<file path="src/rtl/wb_mem_arbiter_if.sv">
// Wishbone bundle between the I/D masters, the arbiter and the shared line-wide memory port.
// slave modport: the arbiter's view (it serves the I and D masters and drives the memory port).
// master modport: the surrounding side (the masters' requests and the memory's response).
interface wb_mem_arbiter_if #(
  parameter int unsigned ADDR_W = 12,
  parameter int unsigned DATA_W = 128,
  parameter int unsigned SEL_W  = DATA_W / 8
);
  logic              i_cyc;
  logic              i_stb;
  logic              i_we;
  logic [ADDR_W-1:0] i_adr;
  logic [SEL_W-1:0]  i_sel;
  logic [DATA_W-1:0] i_dat_m;
  logic [DATA_W-1:0] i_dat_s;
  logic              i_ack;

  logic              d_cyc;
  logic              d_stb;
  logic              d_we;
  logic [ADDR_W-1:0] d_adr;
  logic [SEL_W-1:0]  d_sel;
  logic [DATA_W-1:0] d_dat_m;
  logic [DATA_W-1:0] d_dat_s;
  logic              d_ack;

  logic              m_cyc;
  logic              m_stb;
  logic              m_we;
  logic [ADDR_W-1:0] m_adr;
  logic [SEL_W-1:0]  m_sel;
  logic [DATA_W-1:0] m_dat_m;
  logic [DATA_W-1:0] m_dat_s;
  logic              m_ack;

  modport slave (
    input  i_cyc, i_stb, i_we, i_adr, i_sel, i_dat_m,
    output i_dat_s, i_ack,
    input  d_cyc, d_stb, d_we, d_adr, d_sel, d_dat_m,
    output d_dat_s, d_ack,
    output m_cyc, m_stb, m_we, m_adr, m_sel, m_dat_m,
    input  m_dat_s, m_ack
  );

  modport master (
    output i_cyc, i_stb, i_we, i_adr, i_sel, i_dat_m,
    input  i_dat_s, i_ack,
    output d_cyc, d_stb, d_we, d_adr, d_sel, d_dat_m,
    input  d_dat_s, d_ack,
    input  m_cyc, m_stb, m_we, m_adr, m_sel, m_dat_m,
    output m_dat_s, m_ack
  );
endinterface

</file>
<file path="src/rtl/wb_mem_arbiter.sv">
// Two-master wishbone arbiter for the shared 128-bit line memory port (ifetch I, data D).
// Registered grant FSM; the owner keeps the port until the slave acks or the owner drops cyc.
// On an ack, a pending request from the other master is granted with no idle gap.
// Build option ARB_ROUND_ROBIN_EN: idle ties go to the master not granted last (reset: D last,
// so the first tie goes to I). Without it, D always wins idle ties.
module wb_mem_arbiter #(
  parameter int unsigned ADDR_W = 12,
  parameter int unsigned DATA_W = 128,
  parameter int unsigned SEL_W  = DATA_W / 8
) (
  input  logic                 clk,
  input  logic                 rst_n,
  wb_mem_arbiter_if.slave      bus,
  output logic [1:0]           grant
);

  typedef enum logic [1:0] {StIdle, StBusyI, StBusyD} state_e;

  state_e state_q, state_d;

  logic i_req, d_req;
  assign i_req = bus.i_cyc & bus.i_stb;
  assign d_req = bus.d_cyc & bus.d_stb;

  logic              cyc_mux, stb_mux, we_mux, i_ack_mux, d_ack_mux;
  logic [ADDR_W-1:0] adr_mux;
  logic [SEL_W-1:0]  sel_mux;
  logic [DATA_W-1:0] dat_mux;

`ifdef ARB_ROUND_ROBIN_EN
  // 1: D was granted most recently
  logic last_d_q, last_d_d;

  // Remember the most recent owner for idle tie-breaking
  always_ff @(posedge clk or negedge rst_n) begin
    if (!rst_n) last_d_q <= 1'b1;
    else        last_d_q <= last_d_d;
  end
`endif

  // Grant state register
  always_ff @(posedge clk or negedge rst_n) begin
    if (!rst_n) state_q <= StIdle;
    else        state_q <= state_d;
  end

  // Next-state: arbitrate in idle, hand off or release on ack, release on abort
  always_comb begin
    state_d = state_q;
`ifdef ARB_ROUND_ROBIN_EN
    last_d_d = last_d_q;
`endif
    unique case (state_q)
      StIdle: begin
        if (i_req && d_req) begin
`ifdef ARB_ROUND_ROBIN_EN
          state_d = last_d_q ? StBusyI : StBusyD;
`else
          state_d = StBusyD;
`endif
        end else if (d_req) begin
          state_d = StBusyD;
        end else if (i_req) begin
          state_d = StBusyI;
        end
      end
      StBusyI: begin
        if (!bus.i_cyc)     state_d = StIdle;
        else if (bus.m_ack) state_d = d_req ? StBusyD : StIdle;
      end
      StBusyD: begin
        if (!bus.d_cyc)     state_d = StIdle;
        else if (bus.m_ack) state_d = i_req ? StBusyI : StIdle;
      end
      default: state_d = StIdle;
    endcase
`ifdef ARB_ROUND_ROBIN_EN
    if (state_d == StBusyI)      last_d_d = 1'b0;
    else if (state_d == StBusyD) last_d_d = 1'b1;
`endif
  end

  // Route the owner's live bus signals to the slave and the slave ack back to the owner
  always_comb begin
    cyc_mux   = 1'b0;
    stb_mux   = 1'b0;
    we_mux    = 1'b0;
    i_ack_mux = 1'b0;
    d_ack_mux = 1'b0;
    // Address/data are don't-care while idle; the I inputs are used then
    adr_mux   = bus.i_adr;
    sel_mux   = bus.i_sel;
    dat_mux   = bus.i_dat_m;
    unique case (state_q)
      StBusyI: begin
        cyc_mux   = bus.i_cyc;
        stb_mux   = bus.i_stb;
        we_mux    = bus.i_we;
        i_ack_mux = bus.m_ack;
      end
      StBusyD: begin
        cyc_mux   = bus.d_cyc;
        stb_mux   = bus.d_stb;
        we_mux    = bus.d_we;
        adr_mux   = bus.d_adr;
        sel_mux   = bus.d_sel;
        dat_mux   = bus.d_dat_m;
        d_ack_mux = bus.m_ack;
      end
      default: ;
    endcase
  end

  assign bus.m_cyc   = cyc_mux;
  assign bus.m_stb   = stb_mux;
  assign bus.m_we    = we_mux;
  assign bus.m_adr   = adr_mux;
  assign bus.m_sel   = sel_mux;
  assign bus.m_dat_m = dat_mux;
  assign bus.i_ack   = i_ack_mux;
  assign bus.d_ack   = d_ack_mux;

  // Read data fans out unqualified; only the ack marks it valid
  assign bus.i_dat_s = bus.m_dat_s;
  assign bus.d_dat_s = bus.m_dat_s;

  // Registered one-hot {D,I} owner
  assign grant = {state_q == StBusyD, state_q == StBusyI};

endmodule

</file>
<file path="src/flat_wrapper.sv">
// flat-port wrapper written by rule: the top's interface ports become plain ports
module wb_mem_arbiter_flat 
#(
  parameter int unsigned ADDR_W = 12,
  parameter int unsigned DATA_W = 128,
  parameter int unsigned SEL_W  = DATA_W / 8
)
  (clk, rst_n, grant, bus_i_cyc, bus_i_stb, bus_i_we, bus_i_adr, bus_i_sel, bus_i_dat_m, bus_i_dat_s, bus_i_ack, bus_d_cyc, bus_d_stb, bus_d_we, bus_d_adr, bus_d_sel, bus_d_dat_m, bus_d_dat_s, bus_d_ack, bus_m_cyc, bus_m_stb, bus_m_we, bus_m_adr, bus_m_sel, bus_m_dat_m, bus_m_dat_s, bus_m_ack);
  wb_mem_arbiter_if #(.ADDR_W(ADDR_W), .DATA_W(DATA_W), .SEL_W(SEL_W)) bus_i ();
  input  logic clk;
  input  logic rst_n;
  output logic [1:0] grant;
  input wire logic [$bits(bus_i.i_cyc)-1:0] bus_i_cyc;
  input wire logic [$bits(bus_i.i_stb)-1:0] bus_i_stb;
  input wire logic [$bits(bus_i.i_we)-1:0] bus_i_we;
  input wire logic [$bits(bus_i.i_adr)-1:0] bus_i_adr;
  input wire logic [$bits(bus_i.i_sel)-1:0] bus_i_sel;
  input wire logic [$bits(bus_i.i_dat_m)-1:0] bus_i_dat_m;
  output wire logic [$bits(bus_i.i_dat_s)-1:0] bus_i_dat_s;
  output wire logic [$bits(bus_i.i_ack)-1:0] bus_i_ack;
  input wire logic [$bits(bus_i.d_cyc)-1:0] bus_d_cyc;
  input wire logic [$bits(bus_i.d_stb)-1:0] bus_d_stb;
  input wire logic [$bits(bus_i.d_we)-1:0] bus_d_we;
  input wire logic [$bits(bus_i.d_adr)-1:0] bus_d_adr;
  input wire logic [$bits(bus_i.d_sel)-1:0] bus_d_sel;
  input wire logic [$bits(bus_i.d_dat_m)-1:0] bus_d_dat_m;
  output wire logic [$bits(bus_i.d_dat_s)-1:0] bus_d_dat_s;
  output wire logic [$bits(bus_i.d_ack)-1:0] bus_d_ack;
  output wire logic [$bits(bus_i.m_cyc)-1:0] bus_m_cyc;
  output wire logic [$bits(bus_i.m_stb)-1:0] bus_m_stb;
  output wire logic [$bits(bus_i.m_we)-1:0] bus_m_we;
  output wire logic [$bits(bus_i.m_adr)-1:0] bus_m_adr;
  output wire logic [$bits(bus_i.m_sel)-1:0] bus_m_sel;
  output wire logic [$bits(bus_i.m_dat_m)-1:0] bus_m_dat_m;
  input wire logic [$bits(bus_i.m_dat_s)-1:0] bus_m_dat_s;
  input wire logic [$bits(bus_i.m_ack)-1:0] bus_m_ack;
  assign bus_i.i_cyc = bus_i_cyc;
  assign bus_i.i_stb = bus_i_stb;
  assign bus_i.i_we = bus_i_we;
  assign bus_i.i_adr = bus_i_adr;
  assign bus_i.i_sel = bus_i_sel;
  assign bus_i.i_dat_m = bus_i_dat_m;
  assign bus_i_dat_s = bus_i.i_dat_s;
  assign bus_i_ack = bus_i.i_ack;
  assign bus_i.d_cyc = bus_d_cyc;
  assign bus_i.d_stb = bus_d_stb;
  assign bus_i.d_we = bus_d_we;
  assign bus_i.d_adr = bus_d_adr;
  assign bus_i.d_sel = bus_d_sel;
  assign bus_i.d_dat_m = bus_d_dat_m;
  assign bus_d_dat_s = bus_i.d_dat_s;
  assign bus_d_ack = bus_i.d_ack;
  assign bus_m_cyc = bus_i.m_cyc;
  assign bus_m_stb = bus_i.m_stb;
  assign bus_m_we = bus_i.m_we;
  assign bus_m_adr = bus_i.m_adr;
  assign bus_m_sel = bus_i.m_sel;
  assign bus_m_dat_m = bus_i.m_dat_m;
  assign bus_i.m_dat_s = bus_m_dat_s;
  assign bus_i.m_ack = bus_m_ack;
  wb_mem_arbiter #(.ADDR_W(ADDR_W), .DATA_W(DATA_W), .SEL_W(SEL_W)) u_core (.clk(clk), .rst_n(rst_n), .bus(bus_i), .grant(grant));
endmodule
</file>
<file path="config.mk">
export PLATFORM = ihp-sg13g2
export DESIGN_NAME = wb_mem_arbiter_flat
export DESIGN_NICKNAME = d
export VERILOG_FILES = /design/src/rtl/wb_mem_arbiter_if.sv /design/src/rtl/wb_mem_arbiter.sv /design/src/flat_wrapper.sv
export SDC_FILE = /design/constraint.sdc
export NUM_CORES = 1
export LEC_CHECK = 0
export BUFFER_PORTS_ARGS = -buffer_cell sg13g2_buf_1
export CORE_AREA = 17 17 277 280
export DETAILED_ROUTE_END_ITERATION = 10
export DIE_AREA = 0 0 294 297
export PLACE_DENSITY_LB_ADDON = 0.1
export RECOVER_POWER = 100
export SYNTH_ARGS = -nofsm -noshare
export SYNTH_HDL_FRONTEND = slang
export SYNTH_SLANG_ARGS = --single-unit
</file>
<file path="constraint.sdc">
create_clock -name clk -period 1 [get_ports clk]
set_input_delay 0.05 -clock clk [delete_from_list [all_inputs] [get_ports clk]]
set_output_delay 0.05 -clock clk [all_outputs]
set_load 0.01 [all_outputs]
</file>
==> metrics.csv, run 1 <==
stage;metric;value;unit
status;status;finished, violations left;
status;violations;negative setup slack;
pwr;powerDensity;308.6;mW/mm2
worst_setup_path;critPathLaunch;u_core.state_q[1]$_DFFE_PN0P_;
worst_setup_path;cp.arrival;1000;ps
worst_setup_path;crit_fanout;8;
timing;worst_pin_slew;133.4;ps
placed_design;io_buffer_count;483;
cells_and_area;n_antenna_cell;0;
yosys;netlist.area_leader.share;0.5027;
cells_and_area;top_register;u_core.state_q;
yosys;syn_area_per_cell;12.40;um2
worst_setup_path;critPathCaptureType;primary output;
clock_tree;htreeDepth;1;
timing;skew;0.07360;ps
floorplanning;fp.dieW;294;um
global_route;grt_usage;0.04164;
timing;setup_slack;-52.87;ps
cells_and_area;nNetsFinal;1169;
pwr;leakage;3755;nW
clock_tree;holdBufCountCts;0;
yosys;ys_top_cells_by_area;mux2_1, buf_1, buf_16, buf_8, dfrbpq_1;
yosys;synth_cells;454;
worst_setup_path;path_common_cell;buf_8;
clock_tree;cts_sinks;2;
cells_and_area;largest_registers;u_core.state_q x2;
floorplanning;start_util;0.08313;
cells_and_area;num-fill-cells;5146;
hold_path;hp-class;in2out;
worst_setup_path;worstPathCellList;nor2b_2 -> buf_8 -> buf_16 -> buf_8 -> mux2_1 -> buf_2;
timing;hold_viol;0;
worst_setup_path;critical-path-slowest-cell;mux2_1;
yosys;netlist_area;0.005630;mm2
run;drv_cap;0;
yosys;synth_warnings;1;
floorplanning;io_pins;868;
floorplanning;die-area;0.08732;mm2
detailed_routing;wl_per_cell;42.76;um
timing;rsz0062_at_grt;true;
floorplanning;fp.coreArea;0.06773;mm2
timing;relSlewSlack;0.9468;
clock_tree;worstSkewPairLatency;120;ps
yosys;synth_seq_area_share;0.01740;
timing;final.min_clock_period;1053;ps
timing;final_max_slew_viol_count;0;
cells_and_area;layout-drive-gt1-share;0.2674;
placed_design;place_congestion;0.6290;
floorplanning;taps;0;
pwr;ir_drop;4.996;mV
floorplanning;rows;69;
detailed_routing;finalWirelength;30710;um
worst_setup_path;critPathKind;reg2out;
placed_design;place_hpwl;28610;um
cells_and_area;final_cell_mix;buf_1, mux2_1, buf_2, buf_8, buf_16;
clock_tree;cts_buffer_depth;2;
timing;timing.final.crit_share;1.053;
timing;drv_fanout;0;
clock_tree;cts_root_buffer;buf_8;
clock_tree;clk_pin_slew;20;ps
global_route;antenna_found_initial;0;
global_route;grt_pass1_vias;4158;
worst_setup_path;worstPathRequired;950;ps
worst_setup_path;crit_path_start_kind;flip-flop;
cells_and_area;final_core_util;0.1235;
timing;fmax;949.8;MHz
cells_and_area;area_delta_synth_final;48.53;%
yosys;yosys.area.top_type;mux2_1;
yosys;ys_seq_elements;2;
detailed_routing;drc_errors;0;
timing;setup_viol;127;
global_route;grt_pass1_wl;39350;um
cells_and_area;largest_reg_flops;2;
detailed_routing;drt_iter0_markers;99;
worst_setup_path;cpPeakStageDelay;180;ps
yosys;syn_nets;903;
detailed_routing;detail-route-antenna-nets;0;
global_route;overflow;0;
yosys;yosysUniqueCellTypes;17;
worst_setup_path;r2r-start;u_core.state_q[1]$_DFFE_PN0P_;
placed_design;pre_cts_slack;-0.3352;ps
detailed_routing;vias_per_cell;4.864;
detailed_routing;first_pass_iters;4;
hold_path;hold_start;bus_m_dat_s[3];
floorplanning;die_h;297;um
clock_tree;numCtsBuffers;3;
detailed_routing;vias;3492;
cells_and_area;final_common_cell;buf_1;
global_route;grt_max_degree;9;
clock_tree;tritoncts;done;
==> synth_stat cells <==
library cell  instances
nand3b_1              2
nand2b_1              1
buf_8                 8
a21oi_1               1
nand2_1               1
buf_16               10
nor2b_1               3
nor2b_2               1
nand3_1               1
a221oi_1              1
dfrbpq_1              2
inv_1                 5
buf_1               256
o21ai_1               1
and2_1                2
mux2_1              156
a22oi_1               3
==> per-stage QoR <==
| stage | setup TNS, ps | total power [mW] | instance area, um2 | hold slack (ps) | std cells |
|---|---|---|---|---|---|
| floorplan | 0 | 1.525 | 5630 | 129.4 | 454 |
| global placement | 0 | 1.994 | 7298 | 100.1 | 701 |
| detailed placement | -0.3942 | 1.957 | 7298 | 100.1 | 701 |
| CTS | -7846 | 2.473 | 7965 | 100.1 | 709 |
| global route | -12660 | 2.758 | 8363 | 100.1 | 718 |
| finish | -2428 | 2.580 | 8363 | 100.0 | 718 |
==> cell type report <==
cell class              instances  area, um2  area share
flip-flops and latches          2      97.98     0.01172
clock buffers                   3      70.76    0.008462
repair buffers                535       5155      0.6164
inverters                       5      27.22    0.003255
multi-input cells             173       3012      0.3602
==> critical path: cells and delay by family (launching register included) <==
kind / cells / cell delay (ps)
buf+inv: 4 / 380
flops: 1 / 170
mux: 1 / 180
simple gates: 1 / 140
==> per-layer routing <==
metal   wire, um  vias to the layer above  track usage  share of wire
Metal5         0                        -            0              0
Metal4        22                        0    0.0002883        0.00072
Metal3     18760                       12      0.09247           0.61
Metal2     11930                     1691      0.07107           0.39
Metal1         -                     1789            -              -
==> cells by family (layout without fill, tap and decap cells) <==
kind of cell | Yosys count | count (layout) | synth area share
DFF | 2 | 2 | 0.01740
and+or+nand+nor | 11 | 11 | 0.01934
AOI/OAI and AO/OA | 6 | 6 | 0.01158
muxes | 156 | 156 | 0.5027
buffers and inverters | 279 | 543 | 0.4489
==> worst paths after layout <==
check	to	slack, ps	cells past startpoint
min in group asynchronous	u_core.state_q[1]$_DFFE_PN0P_	120	1
min reg2reg	u_core.state_q[1]$_DFFE_PN0P_	450	4
max in group asynchronous	u_core.state_q[0]$_DFFE_PN0P_	860	1
max reg2reg	u_core.state_q[0]$_DFFE_PN0P_	160	6
min	bus_d_dat_s[3]	100	0
max	bus_m_adr[1]	-50	6
==> report_power, final <==
| part | internal (mW) | switching [mW] | total [mW] |
|---|---|---|---|
| clock network | 0.219 | 0.0462 | 0.269 |
| registers | 0.118 | 0.00227 | 0.120 |
| logic | 1.38 | 0.815 | 2.19 |
| total | 1.71 | 0.864 | 2.58 |
==> timing repair <==
| action | in CTS | in global routing |
|---|---|---|
| gates cloned | 0 | 0 |
| hold endpoints to repair | 0 | 0 |
| setup buffers | 5 | 9 |
| endpoints found under the setup margin | 143 | 159 |
| pin swaps | 0 | 2 |
| resized for setup | 135 | 63 |
Note: power is estimated with default switching activity, not from simulation.
==> run 2, diff against run 1 <==
==> constraint.sdc (replaced) <==
create_clock -name clk -period 1.1 [get_ports clk]
set_input_delay 0.055 -clock clk [delete_from_list [all_inputs] [get_ports clk]]
set_output_delay 0.055 -clock clk [all_outputs]
set_load 0.01 [all_outputs]
==> metrics.csv, run 2 (synthesis gave the netlist of run 1 again) <==
stage;metric;value;unit;change
timing;tns;0;ps;+2428 ps
floorplanning;die_h;297;um;unchanged
placed_design;io_buffer_count;483;;unchanged
worst_setup_path;worstPathRequired;1040;ps;+90 ps
worst_setup_path;path_delay_family;buffers and inverters;;
timing;relSlewSlack;0.9006;;-0.04622
clock_tree;numCtsBuffers;3;;unchanged
clock_tree;cts_sinks;2;;unchanged
floorplanning;fp.coreArea;0.06773;mm2;unchanged
placed_design;pre_cts_slack;56.80;ps;+57.14 ps
worst_setup_path;r2r-start;u_core.state_q[0]$_DFFE_PN0P_;;
detailed_routing;vias_per_cell;4.785;;-1.6%
timing;final.min_clock_period;1083;ps;
pwr;ir_drop;16.00;mV;+220%
detailed_routing;detail-route-antenna-nets;0;;unchanged
floorplanning;rows;69;;unchanged
placed_design;place_hpwl;28810;um;+0.70%
worst_setup_path;critPathCaptureType;primary output;;
clock_tree;clk_pin_slew;20;ps;about the same
status;status;completed;;
floorplanning;taps;0;;unchanged
clock_tree;worstSkewPairLatency;120;ps;about the same
cells_and_area;final_common_cell;buf_1;;
timing;setup_viol;0;;-100%
clock_tree;holdBufCountCts;0;;unchanged
timing;fmax;923.6;MHz;
worst_setup_path;path_common_cell;buf_8;;
clock_tree;cts_buffer_depth;2;;unchanged
timing;worst_pin_slew;249.3;ps;+115.9 ps
detailed_routing;vias;3407;;-2.4%
hold_path;whs_endpoint;bus_d_dat_s[3];;
worst_setup_path;rr_worst_depth;4;;-2
worst_setup_path;cp.arrival;1030;ps;+30 ps
pwr;leakage;3772;nW;+0.44%
global_route;grt_max_degree;9;;unchanged
timing;hold_viol;0;;unchanged
global_route;overflow;0;;unchanged
hold_path;hp-class;in2out;;
placed_design;dp_cells;699;;-0.29%
detailed_routing;wl_per_cell;43.05;um;+0.67%
worst_setup_path;timing.rr.end;u_core.state_q[0]$_DFFE_PN0P_;;
global_route;grt_pass1_vias;4027;;-3.2%
worst_setup_path;critical-path-slowest-cell;mux2_1;;
run;drv_cap;0;;unchanged
floorplanning;io_pins;868;;unchanged
pwr;finalPower;2.129;mW;-17%
cells_and_area;largest_registers;u_core.state_q x2;;
clock_tree;htreeDepth;1;;unchanged
floorplanning;die-area;0.08732;mm2;unchanged
worst_setup_path;r2r_slack;260;ps;+100 ps
global_route;antenna_found_initial;0;;unchanged
cells_and_area;nNetsFinal;1163;;-0.51%
timing;drv_fanout;0;;unchanged
cells_and_area;final_cell_mix;buf_1, mux2_1, buf_2, buf_8, buf_16;;
timing;skew;0.02058;ps;-0.05302 ps
clock_tree;cts_root_buffer;buf_8;;
worst_setup_path;cp_num_buf_inv;4;;unchanged
detailed_routing;drt_iter0_markers;93;;-6.1%
hold_path;hold_start;bus_m_dat_s[3];;
cells_and_area;layout-drive-gt1-share;0.1489;;-0.1185
floorplanning;fp.dieW;294;um;unchanged
timing;rsz0062_at_grt;true;;
worst_setup_path;critPathKind;reg2out;;
cells_and_area;top_register;u_core.state_q;;
detailed_routing;finalWirelength;30650;um;-0.17%
global_route;grt_pass1_wl;38690;um;-1.7%
cells_and_area;n_antenna_cell;0;;unchanged
worst_setup_path;worstPathCellList;nor2b_2 -> buf_8 -> buf_8 -> buf_8 -> mux2_1 -> buf_2;;
cells_and_area;instances_no_fill;712;;-0.84%
detailed_routing;wl_metal3;19070;um;+1.7%
cells_and_area;largest_reg_flops;2;;unchanged
hold_path;hold_depth;0;;unchanged
detailed_routing;wl_metal2;11560;um;-3.0%
cells_and_area;area_delta_synth_final;37.93;%;
pwr;powerDensity;274.1;mW/mm2;-11%
detailed_routing;metal4_length;18;um;-18%
detailed_routing;drc_errors;0;;unchanged
timing;timing.final.crit_share;0.9843;;
timing;setup_slack;17.22;ps;+70.09 ps
worst_setup_path;crit_fanout;8;;unchanged
timing;final_max_slew_viol_count;0;;unchanged
floorplanning;start_util;0.08313;;unchanged
detailed_routing;first_pass_iters;4;;unchanged
worst_setup_path;cpPeakStageDelay;200;ps;+20 ps
global_route;grt_usage;0.04142;;-0.0002271
worst_setup_path;crit_path_start_kind;flip-flop;;
placed_design;place_congestion;0.6253;;-0.59%
clock_tree;tritoncts;done;;
-- run 2: cell count changes in the layout (fill, tap and decap cells not counted), moves of 2 or more --
cell	before	now
buf_4	0	2
buf_2	149	73
buf_16	19	7
buf_8	20	22
buf_1	350	428
-- run 2: how the worst max path moves through the flow --
stage / depth (start not counted) / start / slack, ps / endpoint
after floorplan: 5 / u_core.state_q[1]$_DFFE_PN0P_ / 270 / bus_m_dat_m[100]
after global placement: 5 / u_core.state_q[1]$_DFFE_PN0P_ / 60 / bus_m_dat_m[88]
after detailed placement: 5 / u_core.state_q[1]$_DFFE_PN0P_ / 60 / bus_m_dat_m[88]
after CTS: 6 / u_core.state_q[1]$_DFFE_PN0P_ / -20 / bus_m_sel[4]
after global routing: 6 / u_core.state_q[1]$_DFFE_PN0P_ / -40 / bus_m_sel[4]
final: 6 / u_core.state_q[1]$_DFFE_PN0P_ / 20 / bus_m_sel[4]
-- run 2: repair_timing --
action	4_1_cts	5_1_grt
setup endpoints to repair	73	122
gates resized for setup	30	76
setup buffers	2	8
cloned	0	0
pin swaps	0	0
-- run 2: metrics by stage --
stage	util	area [um2]	hold WS (ps)
floorplan	-	5630	134.4
global placement	0.1055	7145	110.1
detailed placement	0.1055	7145	110.1
CTS	0.1095	7417	110.1
global route	0.1147	7766	110.1
finish	0.1147	7766	110.0
-- run 2: power breakdown --
| group | switching [mW] | internal [mW] | total (mW) |
|---|---|---|---|
| combinational | 0.713 | 1.06 | 1.78 |
| clock | 0.0409 | 0.199 | 0.243 |
| sequential | 0.00189 | 0.107 | 0.109 |
| total | 0.756 | 1.37 | 2.13 |
-- run 2: area by class of cell --
cell class	count	area, um2
fill	5184	59960
timing repair buffer	529	4563
multi-input combinational	173	3006
sequential	2	97.98
clock buffer	3	70.76
inverter	5	27.22
-- run 2: worst reg2reg max path: cells and delay by family, from the launching register on --
kind	cells	stage delay [ps]
buffers and inverters	1	100
and+or+nand+nor	3	440
DFF	1	180
-- run 2: metal layers --
metal | track usage | vias to the layer above | share of wire
Metal1 | - | 1777 | -
Metal3 | 0.09383 | 10 | 0.62
Metal2 | 0.06838 | 1620 | 0.38
Metal4 | 0.0002883 | 0 | 0.00059
Metal5 | 0 | - | 0
==> run 3, diff against run 2 <==
==> constraint.sdc (replaced) <==
create_clock -name clk -period 1.1 [get_ports clk]
set_input_delay 0.22 -clock clk [delete_from_list [all_inputs] [get_ports clk]]
set_output_delay 0.22 -clock clk [all_outputs]
set_load 0.01 [all_outputs]
==> metrics.csv, run 3 (synthesis gave the netlist of run 1 again) <==
stage;metric;value;unit;change
worst_setup_path;path_common_cell;buf_1;;
global_route;grt_pass1_vias;4120;;+2.3%
detailed_routing;drt_iter0_markers;92;;-1.1%
pwr;netSwitchingFraction;0.3316;;-0.02345
timing;skew;0.2808;ps;+0.2602 ps
pwr;leakage;3748;nW;-0.64%
worst_setup_path;critical-path-slowest-cell;dfrbpq_1;;
clock_tree;holdBufCountCts;0;;unchanged
detailed_routing;finalWirelength;31230;um;+1.9%
floorplanning;start_util;0.08313;;unchanged
worst_setup_path;crit_path_start_kind;flip-flop;;
cells_and_area;num-fill-cells;5135;;-0.95%
clock_tree;numCtsBuffers;3;;unchanged
clock_tree;cts_sinks;2;;unchanged
worst_setup_path;worstPathRequired;880;ps;-160 ps
floorplanning;io_pins;868;;unchanged
cells_and_area;nNetsFinal;1177;;+1.2%
clock_tree;cts_root_buffer;buf_8;;
placed_design;pre_cts_slack;-74.43;ps;-131.2 ps
detailed_routing;wl_metal2;12260;um;+6.0%
detailed_routing;first_pass_iters;4;;unchanged
cells_and_area;final_cell_mix;buf_1, mux2_1, buf_2, buf_8, buf_16;;
pwr;power_frac_clock;0.100;;-0.014
pwr;p_int;1.609;mW;+17%
floorplanning;rows;69;;unchanged
pwr;pwr-share-seq;0.045;;-0.006
global_route;overflow;0;;unchanged
detailed_routing;vias;3499;;+2.7%
cells_and_area;area_delta_synth_final;52.01;%;
cells_and_area;largest_registers;u_core.state_q x2;;
timing;final.min_clock_period;1235;ps;+152.6 ps
pwr;powerDensity;281.9;mW/mm2;+2.8%
timing;worst_pin_slew;243.5;ps;-5.740 ps
cells_and_area;instances_no_fill;726;;+2.0%
clock_tree;clk_pin_slew;20;ps;about the same
timing;relSlewSlack;0.9029;;+0.002289
global_route;grt_usage;0.04239;;+0.0009735
timing;timing.final.crit_share;1.123;;+0.1387
worst_setup_path;crit_fanout;7;;-1
clock_tree;tritoncts;done;;
worst_setup_path;cpPeakStageDelay;170;ps;-30 ps
placed_design;place_area;0.007406;mm2;+3.7%
placed_design;place_congestion;0.6234;;-0.30%
cells_and_area;final_common_cell;buf_1;;
detailed_routing;wl_per_cell;43.01;um;about the same
placed_design;dp_cells;702;;+0.43%
floorplanning;taps;0;;unchanged
detailed_routing;metal4_length;20;um;+11%
pwr;p_sw;0.8001;mW;+5.8%
status;violations;negative setup slack;;
clock_tree;worstSkewPairLatency;120;ps;about the same
floorplanning;fp.dieW;294;um;unchanged
timing;hold_viol;0;;unchanged
timing;setup_viol;159;;+159
detailed_routing;drc_errors;0;;unchanged
detailed_routing;detail-route-antenna-nets;0;;unchanged
hold_path;hp-class;in2reg;;
pwr;power.share.combinational;0.855;;+0.021
detailed_routing;wl_metal3;18950;um;-0.64%
run;drv_cap;0;;unchanged
timing;setup_slack;-135.4;ps;-152.6 ps
cells_and_area;layout-drive-gt1-share;0.2672;;+0.1183
cells_and_area;final_area;0.008559;mm2;+10%
cells_and_area;n_antenna_cell;0;;unchanged
status;status;finished, violations left;;
placed_design;place_hpwl;28960;um;+0.51%
timing;final_max_slew_viol_count;0;;unchanged
cells_and_area;largest_reg_flops;2;;unchanged
global_route;grt_max_degree;9;;unchanged
cells_and_area;top_register;u_core.state_q;;
timing;rsz0062_at_grt;true;;
floorplanning;fp.coreArea;0.06773;mm2;unchanged
timing;fmax;809.5;MHz;-12%
timing;drv_fanout;0;;unchanged
worst_setup_path;worstPathCellList;nor2b_2 -> buf_8 -> buf_1 -> buf_16 -> mux2_1 -> buf_1;;
detailed_routing;vias_per_cell;4.820;;+0.72%
clock_tree;htreeDepth;1;;unchanged
floorplanning;die-area;0.08732;mm2;unchanged
global_route;antenna_found_initial;0;;unchanged
pwr;ir_drop;1.969;mV;-88%
worst_setup_path;cp.arrival;1020;ps;about the same
global_route;grt_pass1_wl;39870;um;+3.1%
worst_setup_path;critPathKind;reg2out;;
floorplanning;die_h;297;um;unchanged
cells_and_area;final_core_util;0.1264;;+0.01171
placed_design;io_buffer_count;483;;unchanged
worst_setup_path;critPathCaptureType;primary output;;
clock_tree;cts_buffer_depth;2;;unchanged
## run 3: critical path, delay by kind of cell, from the launching register on
kind / cells / cell delay [ps]
buf+inv: 4 / 440
mux: 1 / 150
simple gates: 1 / 140
flops: 1 / 170
## run 3: power groups by stage
stage | Sequential [mW] | Combinational [mW] | Clock, mW
floorplan | 0.111 | 1.28 | 0
global placement | 0.110 | 1.75 | 0
detailed placement | 0.110 | 1.71 | 0
CTS | 0.109 | 2.04 | 0.242
global route | 0.110 | 2.21 | 0.253
finish | 0.109 | 2.06 | 0.242
## run 3: timing repair
action / 4_1_cts / 5_1_grt
cloned: 0 / 0
setup endpoints to repair: 158 / 160
pin swaps: 0 / 1
gates resized for setup: 181 / 26
setup buffers: 10 / 15
## run 3: through the flow
step	hold slack, ps	power, mW	TNS [ps]
2_1_floorplan	299.4	1.386	0
3_3_place_gp	414.0	1.861	-1529
3_5_place_dp	415.3	1.823	-4484
4_1_cts	292.5	2.390	-18880
5_1_grt	296.0	2.577	-26950
6_report	291.3	2.413	-12920
## run 3: path summary, 6_finish.rpt
check                                              startpoint  slack, ps  cells past startpoint                       endpoint
worst max-delay path            u_core.state_q[1]$_DFFE_PN0P_       -140                      6                bus_m_dat_m[13]
worst max register to register  u_core.state_q[1]$_DFFE_PN0P_        210                      6  u_core.state_q[0]$_DFFE_PN0P_
worst min-delay path                                bus_d_cyc        290                      3  u_core.state_q[1]$_DFFE_PN0P_
max in group asynchronous                               rst_n        780                      1  u_core.state_q[0]$_DFFE_PN0P_
worst min register to register  u_core.state_q[0]$_DFFE_PN0P_        430                      4  u_core.state_q[1]$_DFFE_PN0P_
min in group asynchronous                               rst_n        300                      1  u_core.state_q[1]$_DFFE_PN0P_
## run 3: final cells by class
type | instances | area [um2] | area share
clock buffers | 3 | 70.76 | 0.008268
multi-input cells | 173 | 3005 | 0.3511
inverters | 5 | 27.22 | 0.003180
repair buffers | 543 | 5358 | 0.6260
flip-flops and latches | 2 | 97.98 | 0.01145
## run 3: routing by layer
layer   GRT usage  part of all wire  vias up
Metal3    0.09376              0.61       12
Metal1          -                 -     1804
Metal5          0                 0        -
Metal2    0.07280              0.39     1683
Metal4  0.0002883           0.00064        0
